<file path="config.mk">
export PLATFORM = asap7
export DESIGN_NAME = keystroke_sequencer
export DESIGN_NICKNAME = d
export VERILOG_FILES = /design/src/rtl/keystroke_pkg.sv /design/src/rtl/key_debounce.sv /design/src/rtl/keystroke_sequencer.sv
export SDC_FILE = /design/constraint.sdc
export NUM_CORES = 1
export LEC_CHECK = 0
export BUFFER_PORTS_ARGS = -buffer_cell BUFx4_ASAP7_75t_R
export CAP_MARGIN = 5
export CORE_ASPECT_RATIO = 1.4
export CORE_MARGIN = 1.5
export CORE_UTILIZATION = 65
export CORNER = BC
export DETAILED_ROUTE_END_ITERATION = 16
export HOLD_SLACK_MARGIN = 8.0
export PLACE_DENSITY = 0.87
export SLEW_MARGIN = 20
export SYNTH_ARGS = -nofsm -noshare
export SYNTH_HDL_FRONTEND = slang
export SYNTH_SLANG_ARGS = --single-unit
</file>
<file path="constraint.sdc">
# times in ps, capacitances in fF
create_clock -name clk_raw -period 680 [get_ports clk_raw]
set_input_delay 34 -clock clk_raw [delete_from_list [all_inputs] [get_ports clk_raw]]
set_output_delay 34 -clock clk_raw [all_outputs]
set_load 2 [all_outputs]
</file>
<file path="src/rtl/keystroke_pkg.sv">
// Shared opcodes, keystroke bit positions and FSM state encoding for the
// keystroke front-end.
package keystroke_pkg;

  localparam logic [1:0] OP_NOP   = 2'd0;
  localparam logic [1:0] OP_LOAD  = 2'd1;
  localparam logic [1:0] OP_MODE  = 2'd2;
  localparam logic [1:0] OP_CLEAR = 2'd3;

  localparam int KS_W      = 12;
  localparam int KS_COMMIT = 8;
  localparam int KS_MODE   = 9;
  localparam int KS_CLEAR  = 10;
  localparam int KS_PAUSE  = 11;

  typedef enum logic [1:0] {
    S_IDLE,
    S_RUN,
    S_PAUSE,
    S_CLEARING
  } state_t;

  typedef struct packed {
    logic [1:0] op;
    logic [7:0] data;
  } cmd_t;

endpackage

</file>
<file path="src/rtl/key_debounce.sv">
// One keystroke bit: 2-flop synchroniser followed by a stability counter.
// The debounced bit flips after DEB_CYCLES consecutive differing samples.
module key_debounce #(
  parameter int DEB_CYCLES = 2
) (
  input  logic clk,
  input  logic rst,
  input  logic raw,
  output logic deb
);

  localparam int CW = (DEB_CYCLES < 2) ? 1 : $clog2(DEB_CYCLES);

  logic          sync1;
  logic          sync2;
  logic [CW-1:0] cnt;

  // cnt counts 0..DEB_CYCLES-1; the DEB_CYCLES-th differing sample flips deb.
  always_ff @(posedge clk) begin
    if (rst) begin
      sync1 <= 1'b0;
      sync2 <= 1'b0;
      cnt   <= '0;
      deb   <= 1'b0;
    end else begin
      sync1 <= raw;
      sync2 <= sync1;
      if (sync2 == deb) begin
        cnt <= '0;
      end else if (cnt == CW'(DEB_CYCLES - 1)) begin
        deb <= sync2;
        cnt <= '0;
      end else begin
        cnt <= cnt + 1'b1;
      end
    end
  end

endmodule

</file>
<file path="src/rtl/keystroke_sequencer.sv">
// Keystroke front-end: debounces the raw vector, turns button/switch events
// into queued commands and issues them to the core under run/pause control.
module keystroke_sequencer
  import keystroke_pkg::*;
#(
  parameter int DEB_CYCLES = 2,
  parameter int FIFO_DEPTH = 4,
  localparam int AW = $clog2(FIFO_DEPTH),
  localparam int CW = AW + 1
) (
  input  logic          clk_raw,
  input  logic          rst,
  input  logic [11:0]   keystroke,
  output logic          cmd_valid,
  input  logic          cmd_ready,
  output logic [1:0]    cmd_op,
  output logic [7:0]    cmd_data,
  output logic          mode,
  output logic          paused,
  output logic          overflow,
  output logic [CW-1:0] fifo_count
);

  logic [KS_W-1:0] deb;
  logic            commit_q, mode_q, clear_q;
  logic            commit_rise, clear_rise, mode_chg, pause_lvl;

  for (genvar g = 0; g < KS_W; g++) begin : g_deb
    key_debounce #(.DEB_CYCLES(DEB_CYCLES)) u_deb (
      .clk (clk_raw),
      .rst (rst),
      .raw (keystroke[g]),
      .deb (deb[g])
    );
  end

  always_ff @(posedge clk_raw) begin
    if (rst) begin
      commit_q <= 1'b0;
      mode_q   <= 1'b0;
      clear_q  <= 1'b0;
    end else begin
      commit_q <= deb[KS_COMMIT];
      mode_q   <= deb[KS_MODE];
      clear_q  <= deb[KS_CLEAR];
    end
  end

  assign commit_rise = deb[KS_COMMIT] & ~commit_q;
  assign clear_rise  = deb[KS_CLEAR] & ~clear_q;
  assign mode_chg    = deb[KS_MODE] ^ mode_q;
  assign pause_lvl   = deb[KS_PAUSE];

  cmd_t          mem [FIFO_DEPTH];
  logic [AW-1:0] wr_ptr, rd_ptr;
  logic [CW-1:0] count, count_nxt;
  logic          pend_valid;
  logic [7:0]    pend_data;
  logic          overflow_q;
  state_t        state, state_nxt;

  logic          push_req, push_ok, pend_set, pend_clr, pend_drop;
  cmd_t          push_cmd;
  logic          full, valid_int, pop;

  // One push per cycle: MODE first, then a held LOAD, then a fresh LOAD.
  always_comb begin
    push_req  = 1'b0;
    push_cmd  = '0;
    pend_set  = 1'b0;
    pend_clr  = 1'b0;
    pend_drop = 1'b0;
    if (mode_chg) begin
      push_req = 1'b1;
      push_cmd = '{op: OP_MODE, data: {7'b0, deb[KS_MODE]}};
      if (commit_rise) begin
        if (pend_valid) pend_drop = 1'b1;
        else            pend_set  = 1'b1;
      end
    end else if (pend_valid) begin
      push_req = 1'b1;
      push_cmd = '{op: OP_LOAD, data: pend_data};
      pend_clr = 1'b1;
      if (commit_rise) pend_set = 1'b1;
    end else if (commit_rise) begin
      push_req = 1'b1;
      push_cmd = '{op: OP_LOAD, data: deb[7:0]};
    end
  end

  assign full      = (count == CW'(FIFO_DEPTH));
  assign valid_int = ((state == S_RUN) && (count != '0)) || (state == S_CLEARING);
  assign cmd_valid = valid_int & ~rst;
  assign pop       = cmd_valid & cmd_ready;
  assign push_ok   = push_req & (~full | pop);
  assign count_nxt = count + CW'(push_ok) - CW'(pop);

  always_ff @(posedge clk_raw) begin
    if (rst) begin
      wr_ptr     <= '0;
      rd_ptr     <= '0;
      count      <= '0;
      pend_valid <= 1'b0;
      pend_data  <= '0;
      overflow_q <= 1'b0;
      for (int i = 0; i < FIFO_DEPTH; i++) mem[i] <= '0;
    end else if (clear_rise) begin
      // Flush everything and leave CLEAR as the only entry.
      mem[0]     <= '{op: OP_CLEAR, data: 8'h00};
      rd_ptr     <= '0;
      wr_ptr     <= AW'(1);
      count      <= CW'(1);
      pend_valid <= 1'b0;
      overflow_q <= 1'b0;
    end else begin
      if (push_ok) begin
        mem[wr_ptr] <= push_cmd;
        wr_ptr      <= wr_ptr + 1'b1;
      end
      if (pop) rd_ptr <= rd_ptr + 1'b1;
      count <= count_nxt;
      if (pend_set) begin
        pend_valid <= 1'b1;
        pend_data  <= deb[7:0];
      end else if (pend_clr) begin
        pend_valid <= 1'b0;
      end
      if (pend_drop || (push_req && !push_ok)) overflow_q <= 1'b1;
    end
  end

  always_ff @(posedge clk_raw) begin
    if (rst) state <= S_IDLE;
    else     state <= state_nxt;
  end

  always_comb begin
    state_nxt = state;
    unique case (state)
      S_IDLE: begin
        if (pause_lvl)          state_nxt = S_PAUSE;
        else if (count != '0)   state_nxt = S_RUN;
      end
      S_RUN: begin
        if (pause_lvl)             state_nxt = S_PAUSE;
        else if (count_nxt == '0)  state_nxt = S_IDLE;
      end
      S_PAUSE: begin
        if (!pause_lvl) state_nxt = (count_nxt != '0) ? S_RUN : S_IDLE;
      end
      S_CLEARING: begin
        if (pop) begin
          if (pause_lvl)              state_nxt = S_PAUSE;
          else if (count_nxt != '0)   state_nxt = S_RUN;
          else                        state_nxt = S_IDLE;
        end
      end
      default: state_nxt = S_IDLE;
    endcase
    if (clear_rise) state_nxt = S_CLEARING;
  end

  assign cmd_op     = cmd_valid ? mem[rd_ptr].op   : OP_NOP;
  assign cmd_data   = cmd_valid ? mem[rd_ptr].data : 8'h00;
  assign mode       = deb[KS_MODE];
  assign paused     = (state == S_PAUSE);
  assign overflow   = overflow_q;
  assign fifo_count = count;

endmodule

</file>
# Yosys cells after proc, flatten, opt, wreduce, memory -nomap -nowiden
# Memory sizes are Yosys's and may differ from the RTL's. A register that Yosys moved wholly into a read port is not among the register bits.
# Cells that the tools add are included.
[totals] mem_bits_rw=40 wordCells=207 mem_count=1 in_bits=15 reg_bits=70
[op_classes] n_eq_ne=20 addsub=16 mux=46 n_bitwise=25 n_reduce_logical=39
[mem_list] memory="mem" words=4 word_bits=10 rd=1 rd_ports_with_merged_regs=1 write_ports=4 line="keystroke_sequencer.sv:54" text="cmd_t mem [FIFO_DEPTH];"
[op_table] operator="OR reduction 3 bit" n=12
[op_table] operator="two-way mux 10 bit" n=3
[op_table] operator="two-way mux 1 bit" n=27
[op_table] operator="AND reduction 2 bit" n=13
[op_table] operator="two-way mux 2 bit" n=12
[op_table] operator="two-way mux 9 bit" n=2
[op_table] operator="NOT 1 bit" n=17
[op_table] operator="adder 1 bit, second input constant" n=12
[op_table] operator="equality test 1 bit" n=12
[op_table] operator="OR reduction 10 bit" n=1
[op_table] operator="two-way mux 8 bit" n=1
[op_table] operator="case mux 2 bit (4 select lines)" n=1
[op_table] operator="!= test 3 bit, second input constant" n=2
[op_table] operator="nonzero test 3 bit" n=2
[op_table] operator="AND 1 bit" n=5
[op_table] operator="adder 2 x 1 -> 2 bit, second input constant" n=2
[op_table] operator="equality test 2 bit, second input constant" n=2
[op_table] operator="!= test 4 x 2 -> 1 bit, second input constant" n=1
[op_table] operator="!= test 4 x 3 -> 1 bit, second input constant" n=1
[op_table] operator="AND reduction 4 bit" n=1
[op_table] operator="nonzero test 2 bit" n=2
[op_table] operator="adder 3 x 1 -> 3 bit" n=1
[op_table] operator="equality test 3 bit, second input constant" n=1
[op_table] operator="zero test 3 bit" n=1
[op_table] operator="other kinds (9)" n=12

# Longest topological paths before layout
# Gate-level depths: netlist (run 1).
[logic_depth] depth_word=15 depth_mapped=13 mapped_depth_nobuf=12

# Modules after synthesis
# Synthesis (run 1) repeated with hierarchy kept, for this count alone.
[unflattened] cells_unflattened=533 area_unflattened_um2=72.929
[modules_own_cells] module="keystroke_sequencer" instances=1 cells_each=377 seq_area_each_um2=18.662 area_each_um2=49.485
[modules_own_cells] module="key_debounce" instances=12 cells_each=13 seq_area_each_um2=1.166 area_each_um2=1.954

# Worst setup path after synthesis (run 1)
# Ideal clock, no wire load.
[synth_path] path_kind="reg-to-reg" from="register count[1], in the netlist fifo_count[1]" to="register state[0]" setup_time_ps=7.0 stages_incl_launch_ff=12 synth_period_minus_slack_ps=310.7 slack_ps=369.3 t_arrival_ps=303.7 path_cell_list="DFFHQNx1 AND4x1 NOR3x1 AND2x2 OAI21x1 INVx1 FAx1 XNOR2x2 XNOR2x2 OR5x1 AO33x2 AO21x2"
[synth_between] elab_chain_cells=15
[synth_rtl] element="start: declaration" line="keystroke_sequencer.sv:56" text="logic [CW-1:0] count, count_nxt;"
[synth_rtl] element="start signal: assignment" line="keystroke_sequencer.sv:121" text="count <= count_nxt;"
[synth_rtl] element="nonzero test 3 bit" line="keystroke_sequencer.sv:92, keystroke_sequencer.sv:142"
[synth_rtl] element="logical AND 1 bit" line="keystroke_sequencer.sv:92" text="assign valid_int = ((state == S_RUN) && (count != '0)) || (state == S_CLEARING);"
[synth_rtl] element="logical OR 1 bit" line="keystroke_sequencer.sv:92"
[synth_rtl] element="AND 1 bit" line="keystroke_sequencer.sv:93" text="assign cmd_valid = valid_int & ~rst;"
[synth_rtl] element="AND 1 bit" line="keystroke_sequencer.sv:94" text="assign pop = cmd_valid & cmd_ready;"
[synth_rtl] element="bitwise OR 1 bit" line="keystroke_sequencer.sv:95" text="assign push_ok = push_req & (~full | pop);"
[synth_rtl] element="AND 1 bit" line="keystroke_sequencer.sv:95"
[synth_rtl] element="adder 3 x 1 -> 3 bit" line="keystroke_sequencer.sv:96" text="assign count_nxt = count + CW'(push_ok) - CW'(pop);"
[synth_rtl] element="subtractor 3 x 1 -> 3 bit" line="keystroke_sequencer.sv:96"
[synth_rtl] element="nonzero test 3 bit" line="keystroke_sequencer.sv:149, keystroke_sequencer.sv:154"
[synth_rtl] element="two-way mux 1 bit" line="keystroke_sequencer.sv:149, keystroke_sequencer.sv:154"
[synth_rtl] element="two-way mux 2 bit" line="keystroke_sequencer.sv:153" text="if (pause_lvl) state_nxt = S_PAUSE;"
[synth_rtl] element="two-way mux 2 bit" line="keystroke_sequencer.sv:152" text="if (pop) begin"
[synth_rtl] element="case mux 2 bit (4 select lines)" line="keystroke_sequencer.sv:139" text="unique case (state)"
[synth_rtl] element="two-way mux 2 bit" line="keystroke_sequencer.sv:160" text="if (clear_rise) state_nxt = S_CLEARING;"
[synth_rtl] element="end signal: assignment" line="keystroke_sequencer.sv:134" text="else state <= state_nxt;"
[synth_rtl] element="end: declaration" line="keystroke_sequencer.sv:60" text="state_t state, state_nxt;"
# Several ways; a longest one is shown, not always the timed one. The select of a mux whose other input is x is not followed.
# A chain may end at the register's enable or synchronous reset.

# Worst setup path in the final report (run 1)
[layout_path] from="register pend_valid" to="register state[0]"
[layout_between] elab_chain_cells=11
[layout_rtl] element="start: declaration" line="keystroke_sequencer.sv:57" text="logic pend_valid;"
[layout_rtl] element="start signal: assignment" line="keystroke_sequencer.sv:103" text="pend_valid <= 1'b0;"
[layout_rtl] element="start signal: assignment" line="keystroke_sequencer.sv:113" text="pend_valid <= 1'b0;"
[layout_rtl] element="start signal: assignment" line="keystroke_sequencer.sv:123" text="pend_valid <= 1'b1;"
[layout_rtl] element="two-way mux 1 bit (*)" line="keystroke_sequencer.sv:80" text="end else if (pend_valid) begin"
[layout_rtl] element="two-way mux 1 bit (*)" line="keystroke_sequencer.sv:73" text="if (mode_chg) begin"
[layout_rtl] element="AND 1 bit (*)" line="keystroke_sequencer.sv:95"
[layout_rtl] element="adder 3 x 1 -> 3 bit (*)" line="keystroke_sequencer.sv:96"
[layout_rtl] element="subtractor 3 x 1 -> 3 bit (*)" line="keystroke_sequencer.sv:96"
[layout_rtl] element="nonzero test 3 bit" line="keystroke_sequencer.sv:149, keystroke_sequencer.sv:154"
[layout_rtl] element="two-way mux 1 bit" line="keystroke_sequencer.sv:149, keystroke_sequencer.sv:154"
[layout_rtl] element="two-way mux 2 bit" line="keystroke_sequencer.sv:153"
[layout_rtl] element="two-way mux 2 bit" line="keystroke_sequencer.sv:152"
[layout_rtl] element="case mux 2 bit (4 select lines)" line="keystroke_sequencer.sv:139"
[layout_rtl] element="two-way mux 2 bit" line="keystroke_sequencer.sv:160"
# Every way passes the cells marked *; elsewhere a longest branch is shown, timed or not. The select of a mux whose other input is x is not followed.

==> results.yml, run 1 <==
cts:
  cts_tree: "done"
  path_clk_slew_ps: 22
  htreeDepth: 3
  cts_made_buffers: 9
  post-cts-setup-buffer-count: 0
  clk_root_buffer_cell: "BUFx4_ASAP7_75t_R"
  cts_sinks: 112
  cts.path.max_buffers: 2
  worst_skew_pair.late_latency_ps: 49
  post_cts_resized: 0
synthesis:
  netlist_area_um2: 71.87
  postSynthNetCount: 546
  post_synthesis_sequential_area_ratio: 0.4545
  synth_largest_area_cell: "DFFHQNx1_ASAP7_75t_R"
  synthMostInstantiatedCell: "DFFHQNx1_ASAP7_75t_R"
  async_reset_ff_frac: 0
  synth.area.top_cells: "DFFHQNx1_ASAP7_75t_R 45%, OA21x2_ASAP7_75t_R 7.2%, OA211x2_ASAP7_75t_R 7.0%"
  netlist-cell-type-count: 33
  ys_seq_elements: 112
  yosysWarningCount: 1
  most_used_standard_cells_in_the_synthesized_netlist: "112 x DFFHQNx1_ASAP7_75t_R, 61 x INVx1_ASAP7_75t_R, 51 x OA21x2_ASAP7_75t_R, 45 x NAND2x1_ASAP7_75t_R, 43 x OA211x2_ASAP7_75t_R"
  yosysTopAreaCellShare: 0.4545
  per_instance_average_area_after_synthesis_um2: 0.1356
  yosys_most_used_dff: "DFFHQNx1_ASAP7_75t_R"
  syn_inst: 530
sta:
  worstMarginPinSlew_ps: 158.7
  post-route-period-util: 0.5103
  maxSlewHeadroom: 0.5040
  max_clock_freq_mhz: 2882
  fin_skew_ps: 3.438
  maxSlewViolCount: 0
  post-route-worst-setup-slack_ps: 333.0
  rsz_0062_raised_after_global_routing: "false"
  finalSetupViolations: 0
  setup-tns-final_ps: 0
  clock_period_minus_final_worst_setup_slack_ps: 347.0
  timing.final.hold_violations: 0
critical_path:
  timing.reg2reg.worst_path_depth: 10
  path_max_fanout: 18
  worst-setup-path-type: "reg2reg"
  start_kind: "flop"
  required_ps: 729
  worstPathArrival_ps: 396
  endpoint_kind: "flop"
die:
  num_rows: 45
  core-area_um2: 107.6
  initial_utilization: 0.6679
  ios: 32
  die-width_um: 11.89
  die-height_um: 15.44
  die_area_um2: 183.5
power_and_ir_drop:
  leakagePower_uw: 0.05098
  ir_worst_vdd_mv: 2.210
  p_per_area_mw_per_mm2: 7419
detailed_routing:
  detail_route.first_pass.iterations: 4
  drt-initial-drc-count: 130
  post_drt_via_cell_ratio: 6.748
  detail_route.drc_violations: 0
  detailroute.via_count: 4366
  totalWireLength_um: 1086
  routedWlPerCell_um: 1.679
  final_antenna_net_count: 0
grt:
  grt.busiest_layer: "M3"
  grt_overflow_total: 0
  grt_first_pass_wirelength_um: 1835
  grt.m4_usage: 0.02153
  gr_layer_usage_m3: 0.1682
  globalRoutem2Util: 0.1471
  maximum_number_of_pins_on_one_net_before_global_route_repair: 62
  first_global_vias: 4272
  track_usage: 0.07483
status:
  result_of_the_run: "completed"
cells_and_area:
  numnets_final: 568
  layout-drive-gt1-share: 0.3662
  antennaDiodeCount: 0
  syn2layout_area_growth_pct: 8.642
  final_core_util: 0.7256
  layout.filler_cells: 527
min_path:
  hp-class: "in2reg"
  hold-path-cell-count: 3
placement:
  place_ws_ps: 315.6
  place.detailed.hpwl_um: 768.6
  place_congestion: 0.5085
  placement.io_buffers: 31
job:
  maxCapViolCount: 0
==> area by class of cell <==
| cell class | instances | area, µm² | share of cell area |
|---|---|---|---|
| clock buffer | 15 | 1.837 | 0.02353 |
| clock inverter | 1 | 0.07290 | 0.0009337 |
| inverter | 61 | 2.668 | 0.03417 |
| multi-input combinational | 322 | 33.68 | 0.4314 |
| sequential | 112 | 32.66 | 0.4183 |
| tap | 90 | 2.624 | 0.03361 |
| timing repair buffer | 46 | 4.534 | 0.05808 |
==> what timing repair did <==
item | CTS | global route
hold buffers | 12 | 0
hold endpoints to repair | 12 | 0
endpoints found under the setup margin | 0 | 0
==> registers in the layout, summed over array words and instances, names as in the netlist, named ones only <==
register,flops
state,2
g_deb.u_deb.deb,12
fifo_count,3
commit_q,1
clear_q,1
pend_valid,1
mode_q,1
pend_data,8
rd_ptr,2
overflow,1
g_deb.u_deb.sync2,12
g_deb.u_deb.sync1,12
mem,40
g_deb.u_deb.cnt,12
wr_ptr,2
==> metrics by stage <==
stage               power (µW)  hold slack (ps)  cells  instance area, µm²
CTS                      580.4            10.20    645               77.67
global placement         439.8            32.90    617               74.88
global route             593.7            8.466    647               78.08
detailed placement       443.5            33.05    617               74.88
floorplan                425.0            32.84    530               71.86
finish                   579.2            11.49    647               78.08
==> cell families after synthesis <==
logic type                 count (synthesis)  synth area share
AOI/OAI and AO/OA                        151            0.2339
xor gates and xnor gates                  19           0.04260
adders and majority gates                  3          0.006492
buffers and inverters                     96           0.07689
DFF                                      112            0.4545
and+or+nand+nor                          149            0.1856
==> power by group <==
part	internal, µW	switching [µW]	total [µW]
Clock	67.9	76.2	144
Combinational	75.3	60.0	135
Sequential	278	22.2	300
==> worst max-delay path, stage by stage, from the launching register on <==
cell,delay (ps)
DFFHQNx1_ASAP7_75t_R,81
OA211x2_ASAP7_75t_R,61
AND2x2_ASAP7_75t_R,24
OAI21x1_ASAP7_75t_R,13
INVx1_ASAP7_75t_R,10
FAx1_ASAP7_75t_R,18
XNOR2x2_ASAP7_75t_R,26
XNOR2x2_ASAP7_75t_R,28
OR5x1_ASAP7_75t_R,35
AO33x2_ASAP7_75t_R,31
AO21x2_ASAP7_75t_R,18
==> cell usage in the layout (no fill, tap or decap), drive strengths merged, types with 2 or more instances in the layout <==
cell / instances
DFFHQN: 112
INV: 62
BUF: 61
OA21: 51
NAND2: 45
OA211: 43
AND3: 35
OAI21: 35
NOR2: 27
AND2: 21
XOR2: 13
AO21: 13
OR3: 7
XNOR2: 6
OR2: 4
OR4: 3
OR5: 3
AO32: 3
AND4: 2
NOR3: 2
MAJ: 2
==> per-layer routing <==
layer,wire length (µm),up-vias
M2,391,2370
M3,592,167
M6,0,0
M4,81,19
M5,21,0
M1,-,1810
M7,0,-
==> path summary, 6_finish.rpt <==
kind	end	from	slack (ps)
min reg2reg	g_deb[3].u_deb.sync2	g_deb[3].u_deb.sync1	33
max reg2reg	state[0]	pend_valid	333
min	g_deb[2].u_deb.sync1	keystroke[2]	11
max	state[0]	pend_valid	333
Power figures use the tool's default switching activity.
==> run 2: changes to the inputs <==
--- a/config.mk
+++ b/config.mk
@@ -5,15 +5,16 @@
 export SDC_FILE = /design/constraint.sdc
 export NUM_CORES = 1
 export LEC_CHECK = 0
+export ABC_AREA = 1
 export BUFFER_PORTS_ARGS = -buffer_cell BUFx4_ASAP7_75t_R
 export CAP_MARGIN = 5
 export CORE_ASPECT_RATIO = 1.4
 export CORE_MARGIN = 1.5
-export CORE_UTILIZATION = 65
+export CORE_UTILIZATION = 60
 export CORNER = BC
 export DETAILED_ROUTE_END_ITERATION = 16
 export HOLD_SLACK_MARGIN = 8.0
-export PLACE_DENSITY = 0.87
+export PLACE_DENSITY = 0.82
 export SLEW_MARGIN = 20
 export SYNTH_ARGS = -nofsm -noshare
 export SYNTH_HDL_FRONTEND = slang
==> constraint.sdc (replaced) <==
# times in ps, capacitances in fF
create_clock -name clk_raw -period 330 [get_ports clk_raw]
set_input_delay 16.5 -clock clk_raw [delete_from_list [all_inputs] [get_ports clk_raw]]
set_output_delay 16.5 -clock clk_raw [all_outputs]
set_load 2 [all_outputs]
==> run 2 against run 1 <==
Net effect: critical path depth up 4; clock-buffer cell count down 2; hold slack better by 3.4 ps; register-to-register slack worse by 300 ps; clock skew up 1.1 ps; critical endpoint unchanged.
==> results.yml, run 2 <==
status:
  result_of_the_run: "completed"
detailed_routing:
  routedLengthm2_um: 409
  topRoutingLayerUsed: "M5"
  routedWlPerCell_um: 1.625
  detailroute.via_count: 4351
  detail_route.first_pass.iterations: 3
  m4WireLength_um: 57
  m3RoutedLength_um: 629
  final_antenna_net_count: 0
  drt-initial-drc-count: 104
  totalWireLength_um: 1123
  post_drt_via_cell_ratio: 6.297
  detail_route.drc_violations: 0
critical_path:
  worstPathArrival_ps: 337
  maximum_cell_stage_delay_along_the_critical_path_ps: 57
  timing.critical_path.from: "fifo_count[0]"
  worstPathCellList: "NAND2x2 > INVx2 > AOI21x1 > NAND2x2 > NOR2x1 > INVx2 > AOI21x1 > FAx1 > AND2x2 > INVx1 > AOI21x1 > OAI21x1 > NOR2x1 > NOR2x1"
  r2r_setup_slack_ps: 35
  critPathSlowestCell: "DFFHQNx1_ASAP7_75t_R"
  path_max_fanout: 5
  critical_path_sink: "state[0]"
  cp_top_family: "simple AND/OR/NAND/NOR gates"
  start_kind: "flop"
  timing.rr.start: "fifo_count[0]"
  endpoint_kind: "flop"
  critical_path.reg2reg.endpoint: "state[0]"
  critical_path_depth: 14
  timing.reg2reg.worst_path_depth: 14
  required_ps: 372
  crit_buf_inv: 3
  worst-setup-path-type: "reg2reg"
sta:
  fin_skew_ps: 4.581
  post-route-period-util: 0.8947
  clock_period_minus_final_worst_setup_slack_ps: 295.3
  max_clock_freq_mhz: 3387
  maxSlewHeadroom: 0.5698
  worstMarginPinSlew_ps: 137.7
  finalSetupViolations: 0
  setup-tns-final_ps: 0
  maxSlewViolCount: 0
  rsz_0062_raised_after_global_routing: "false"
  timing.final.hold_violations: 0
power_and_ir_drop:
  ir_worst_vdd_mv: 5.088
  p_int_uw: 841.3
  seqPwrFrac: 0.479
  power.switching_uw: 337.4
  combPwrFrac: 0.200
  p_per_area_mw_per_mm2: 14550
  swShare: 0.2862
  leakagePower_uw: 0.05051
  power.clock.fraction: 0.321
job:
  maxCapViolCount: 0
grt:
  track_usage: 0.07384
  maximum_number_of_pins_on_one_net_before_global_route_repair: 51
  first_global_vias: 4425
  grt_first_pass_wirelength_um: 1920
  grt_overflow_total: 0
cts:
  cts_sinks: 112
  ctsHoldBuffers: 38
  cts.path.max_buffers: 2
  htreeDepth: 3
  post-cts-setup-buffer-count: 0
  post_cts_resized: 0
  clk_root_buffer_cell: "BUFx4_ASAP7_75t_R"
  cts_tree: "done"
  cts_made_buffers: 9
  path_clk_slew_ps: 24
  worst_skew_pair.late_latency_ps: 51
synthesis:
  postSynthNetCount: 545
  yosysWarningCount: 1
  yosys_most_used_dff: "DFFHQNx1_ASAP7_75t_R"
  synth_largest_area_cell: "DFFHQNx1_ASAP7_75t_R"
  post_synthesis_sequential_area_ratio: 0.4624
  synth.area.top_cells: "DFFHQNx1_ASAP7_75t_R 46%, AO21x1_ASAP7_75t_R 8.8%, NOR2x1_ASAP7_75t_R 5.8%"
  async_reset_ff_frac: 0
  syn_inst: 529
  yosysTopAreaCellShare: 0.4624
  per_instance_average_area_after_synthesis_um2: 0.1335
  ys_seq_elements: 112
  most_used_standard_cells_in_the_synthesized_netlist: "112 x DFFHQNx1_ASAP7_75t_R, 74 x INVx1_ASAP7_75t_R, 71 x AO21x1_ASAP7_75t_R, 47 x NOR2x1_ASAP7_75t_R, 33 x NAND2x1_ASAP7_75t_R"
  netlist-cell-type-count: 31
  synthMostInstantiatedCell: "DFFHQNx1_ASAP7_75t_R"
  netlist_area_um2: 70.63
cells_and_area:
  layout.cell_area.non_filler_um2: 80.99
  commonest_non_fill_non_tap_cell_in_the_layout: "DFFHQNx1_ASAP7_75t_R"
  largest_register_ff_count: 40
  largest_register_by_flop_count: "mem"
  syn2layout_area_growth_pct: 14.68
  layout-drive-gt1-share: 0.3149
  layout.filler_cells: 584
  numnets_final: 608
  most-common-layout-cells: "112 x DFFHQNx1_ASAP7_75t_R, 74 x INVx1_ASAP7_75t_R, 71 x AO21x1_ASAP7_75t_R, 47 x NOR2x1_ASAP7_75t_R, 40 x BUFx4_ASAP7_75t_R"
  antennaDiodeCount: 0
die:
  die_area_um2: 192.7
  die-height_um: 15.84
  initial_utilization: 0.6098
  core-area_um2: 115.8
  ios: 32
  die-width_um: 12.17
  num_rows: 47
placement:
  placement.io_buffers: 31
  place_congestion: 0.4983
  placed_area_um2: 75.17
  place.detailed.hpwl_um: 825.7
min_path:
  hold_path.startpoint: "cmd_ready"
  hp-class: "in2reg"
-- run 2: changes by cell type in the layout (fill, tap and decap cells not counted), sizes merged, moves of 6 or more --
cell   change
OA211     -13
BUF       +28
OAI22     +20
AO21      +58
INV       +19
OR3        -6
XOR2       -9
AND3      -18
OAI21     -28
AOI21     +15
NOR2      +21
OA21      -33
-- run 2: through the flow --
stage	setup slack (ps)	hold slack, ps	utilization	std cells	power (µW)
floorplan	33.59	13.80	-	529	782.6
global placement	40.22	32.99	0.6491	637	807.1
detailed placement	35.28	33.08	0.6491	637	811.3
CTS	34.44	14.56	0.6994	691	1181
global route	20.24	14.47	0.6994	691	1205
finish	34.74	14.88	0.6994	691	1179
-- run 2: cells by family (layout without fill, tap and decap cells) --
logic type,after synthesis,in the layout,synth area share
AOI/OAI and AO/OA,164,164,0.2461
xor gates and xnor gates,7,7,0.01590
adders and majority gates,2,2,0.004748
buffers and inverters,104,172,0.07927
DFF,112,112,0.4624
and+or+nand+nor,140,140,0.1916
-- run 2: cell type report --
class,count,area [µm²],area share
inverter,80,3.630,0.04482
multi-input combinational,313,32.37,0.3996
timing repair buffer,76,6.546,0.08083
sequential,112,32.66,0.4032
clock inverter,3,0.7873,0.009721
clock buffer,13,2.260,0.02790
tap,94,2.741,0.03384
-- run 2: worst min path at each step --
stage / end / slack (ps) / cells after the start
finish: flop / 15 / 5
global placement: g_deb[3].u_deb.sync2 / 33 / 1
CTS: flop / 15 / 5
global route: g_deb[1].u_deb.sync1 / 14 / 5
detailed placement: g_deb[2].u_deb.sync2 / 33 / 1
floorplan: clear_q / 14 / 1
-- run 2: metal layers --
metal  global-route usage  vias to the layer above
M7                      0                        -
M6                      0                        0
M5                0.02009                        0
M4                0.01480                       23
M3                 0.1751                      140
M2                 0.1437                     2330
M1                      -                     1858
-- run 2: worst min-delay path, stage by stage --
cell,delay (ps)
BUFx2_ASAP7_75t_R,10
BUFx4_ASAP7_75t_R,18
NAND2x2_ASAP7_75t_R,12
NAND2x1_ASAP7_75t_R,8
AND3x1_ASAP7_75t_R,13
-- run 2: power by group through the flow --
stage                     combinational, µW  clock (µW)  sequential, µW
after floorplan                         200           0             582
after global placement                  223           0             584
after detailed placement                226           0             585
after CTS                               237         380             564
after global routing                    246         393             566
final                                   236         378             564
==> run 3: changes to the inputs <==
--- a/config.mk
+++ b/config.mk
@@ -5,16 +5,15 @@
 export SDC_FILE = /design/constraint.sdc
 export NUM_CORES = 1
 export LEC_CHECK = 0
-export ABC_AREA = 1
 export BUFFER_PORTS_ARGS = -buffer_cell BUFx4_ASAP7_75t_R
 export CAP_MARGIN = 5
 export CORE_ASPECT_RATIO = 1.4
 export CORE_MARGIN = 1.5
-export CORE_UTILIZATION = 60
+export CORE_UTILIZATION = 61
 export CORNER = BC
 export DETAILED_ROUTE_END_ITERATION = 16
 export HOLD_SLACK_MARGIN = 8.0
-export PLACE_DENSITY = 0.82
+export PLACE_DENSITY = 0.83
 export SLEW_MARGIN = 20
 export SYNTH_ARGS = -nofsm -noshare
 export SYNTH_HDL_FRONTEND = slang
==> run 3 against run 2 <==
Net effect: sequential share of layout area grew 0.18 points; die area is essentially flat; largest power group unchanged; final cell count shrank 1.0%; critical endpoint unchanged; critical path type unchanged; clock power shrank 20%; setup slack lost 23 ps; largest cell class is now multi-input combinational cells; register-to-register slack lost 23 ps; clock-buffer cell count is the same; via count grew 1.8%; fmax shrank 7.3%; non-clock buffer count grew 4; first-iteration DRC count grew 7.7%.
==> results.yml, run 3 (synthesis results as in run 1) <==
detailed_routing:
  m4WireLength_um: 67
  detailroute.via_count: 4428
  totalWireLength_um: 1065
  drt-initial-drc-count: 112
  detail_route.first_pass.iterations: 4
  routedLengthm2_um: 402
  m3RoutedLength_um: 578
  post_drt_via_cell_ratio: 6.474
  final_antenna_net_count: 0
  detail_route.drc_violations: 0
  routedWlPerCell_um: 1.557
grt:
  grt_first_pass_wirelength_um: 1799
  track_usage: 0.06867
  grt_overflow_total: 0
  first_global_vias: 4158
  maximum_number_of_pins_on_one_net_before_global_route_repair: 62
  gr_layer_usage_m3: 0.1547
  grt.busiest_layer: "M3"
  globalRoutem2Util: 0.1402
  grt.m4_usage: 0.01850
placement:
  place.detailed.hpwl_um: 751.4
  place_ws_ps: 10.57
  placement.io_buffers: 31
  dpl.cell_count: 633
  place_congestion: 0.5054
  placed_area_um2: 76.05
critical_path:
  start_kind: "flop"
  timing.rr.start: "state[1]"
  path_max_fanout: 5
  timing.reg2reg.worst_path_depth: 11
  required_ps: 380
  worstPathArrival_ps: 368
  endpoint_kind: "flop"
  worst-setup-path-type: "reg2reg"
  critical_path.reg2reg.endpoint: "state[0]"
  r2r_setup_slack_ps: 12
sta:
  worstMarginPinSlew_ps: 166.4
  timing.final.hold_violations: 0
  finalSetupViolations: 0
  maxSlewHeadroom: 0.4799
  maxSlewViolCount: 0
  post-route-period-util: 0.9647
  setup-tns-final_ps: 0
  fin_skew_ps: 3.599
  max_clock_freq_mhz: 3141
  post-route-worst-setup-slack_ps: 11.64
  clock_period_minus_final_worst_setup_slack_ps: 318.4
  final.hold.worst_slack_ps: 16.83
  rsz_0062_raised_after_global_routing: "false"
cells_and_area:
  most-common-layout-cells: "112 x DFFHQNx1_ASAP7_75t_R, 61 x INVx1_ASAP7_75t_R, 51 x OA21x2_ASAP7_75t_R, 45 x NAND2x1_ASAP7_75t_R, 43 x OA211x2_ASAP7_75t_R"
  largest_register_by_flop_count: "mem"
  layout-drive-gt1-share: 0.4017
  syn2layout_area_growth_pct: 12.19
  layout.cell_area.non_filler_um2: 80.63
  final_cells: 684
  commonest_non_fill_non_tap_cell_in_the_layout: "DFFHQNx1_ASAP7_75t_R"
  numnets_final: 602
  antennaDiodeCount: 0
  largest_register_ff_count: 40
cts:
  clk_root_buffer_cell: "BUFx4_ASAP7_75t_R"
  cts_tree: "done"
  cts_sinks: 112
  cts.path.max_buffers: 2
  path_clk_slew_ps: 22
  cts_made_buffers: 9
  htreeDepth: 3
  post-cts-setup-buffer-count: 0
  worst_skew_pair.late_latency_ps: 49
die:
  num_rows: 47
  core-area_um2: 115.8
  die-height_um: 15.84
  ios: 32
  die_area_um2: 192.8
  initial_utilization: 0.6205
  die-width_um: 12.17
min_path:
  hold-path-cell-count: 5
  whs_endpoint: "rd_ptr[1]"
  hp-class: "in2reg"
  hold_path.startpoint: "cmd_ready"
power_and_ir_drop:
  leakagePower_uw: 0.05269
  p_per_area_mw_per_mm2: 15070
  ir_worst_vdd_mv: 3.937
job:
  maxCapViolCount: 0
status:
  result_of_the_run: "completed"
==> run 3: area by class of cell <==
cell class	count	area, µm²
timing repair buffer	80	6.926
fill	574	35.18
clock buffer	13	1.735
clock inverter	2	0.2187
multi-input combinational	322	33.68
tap	94	2.741
sequential	112	32.66
inverter	61	2.668
==> run 3: layer usage <==
metal	up-vias	part of all wire
M2	2387	0.38
M4	22	0.063
M3	142	0.54
M6	0	0
M5	0	0.017
M1	1877	-
M7	-	0
==> run 3: what timing repair did <==
item                      in CTS  in global routing
hold endpoints to repair      12                  0
hold buffers                  36                  0
resized for setup              0                  0
==> run 3: worst max-delay path by stage <==
stage | to | slack (ps) | from
6_report | state[0] | 12 | state[1]
5_1_grt | state[0] | 3 | state[1]
4_1_cts | state[0] | 13 | state[1]
3_5_place_dp | state[0] | 11 | state[1]
3_3_place_gp | state[0] | 19 | state[1]
2_1_floorplan | state[0] | 19 | fifo_count[1]
==> run 3: power breakdown <==
group          switching (µW)  internal [µW]
combinational             138            167
sequential               33.7            572
clock                     164            140
total                     336            878
==> run 3: critical path, stage by stage (launching register included) <==
cell and delay [ps]:
DFFHQNx1_ASAP7_75t_R 50, AND4x1_ASAP7_75t_R 37, NOR3x1_ASAP7_75t_R 24, AND2x2_ASAP7_75t_R 27, OAI21x1_ASAP7_75t_R 13, INVx1_ASAP7_75t_R 10, FAx1_ASAP7_75t_R 18, XNOR2x2_ASAP7_75t_R 26
XNOR2x2_ASAP7_75t_R 28, OR5x1_ASAP7_75t_R 36, AO33x2_ASAP7_75t_R 32, AO21x2_ASAP7_75t_R 18
==> run 3: through the flow <==
step           power (µW)    util
2_1_floorplan       875.7       -
3_3_place_gp        915.7  0.6567
3_5_place_dp        922.2  0.6567
6_report             1215  0.6962
5_1_grt              1246  0.6962
4_1_cts              1219  0.6962
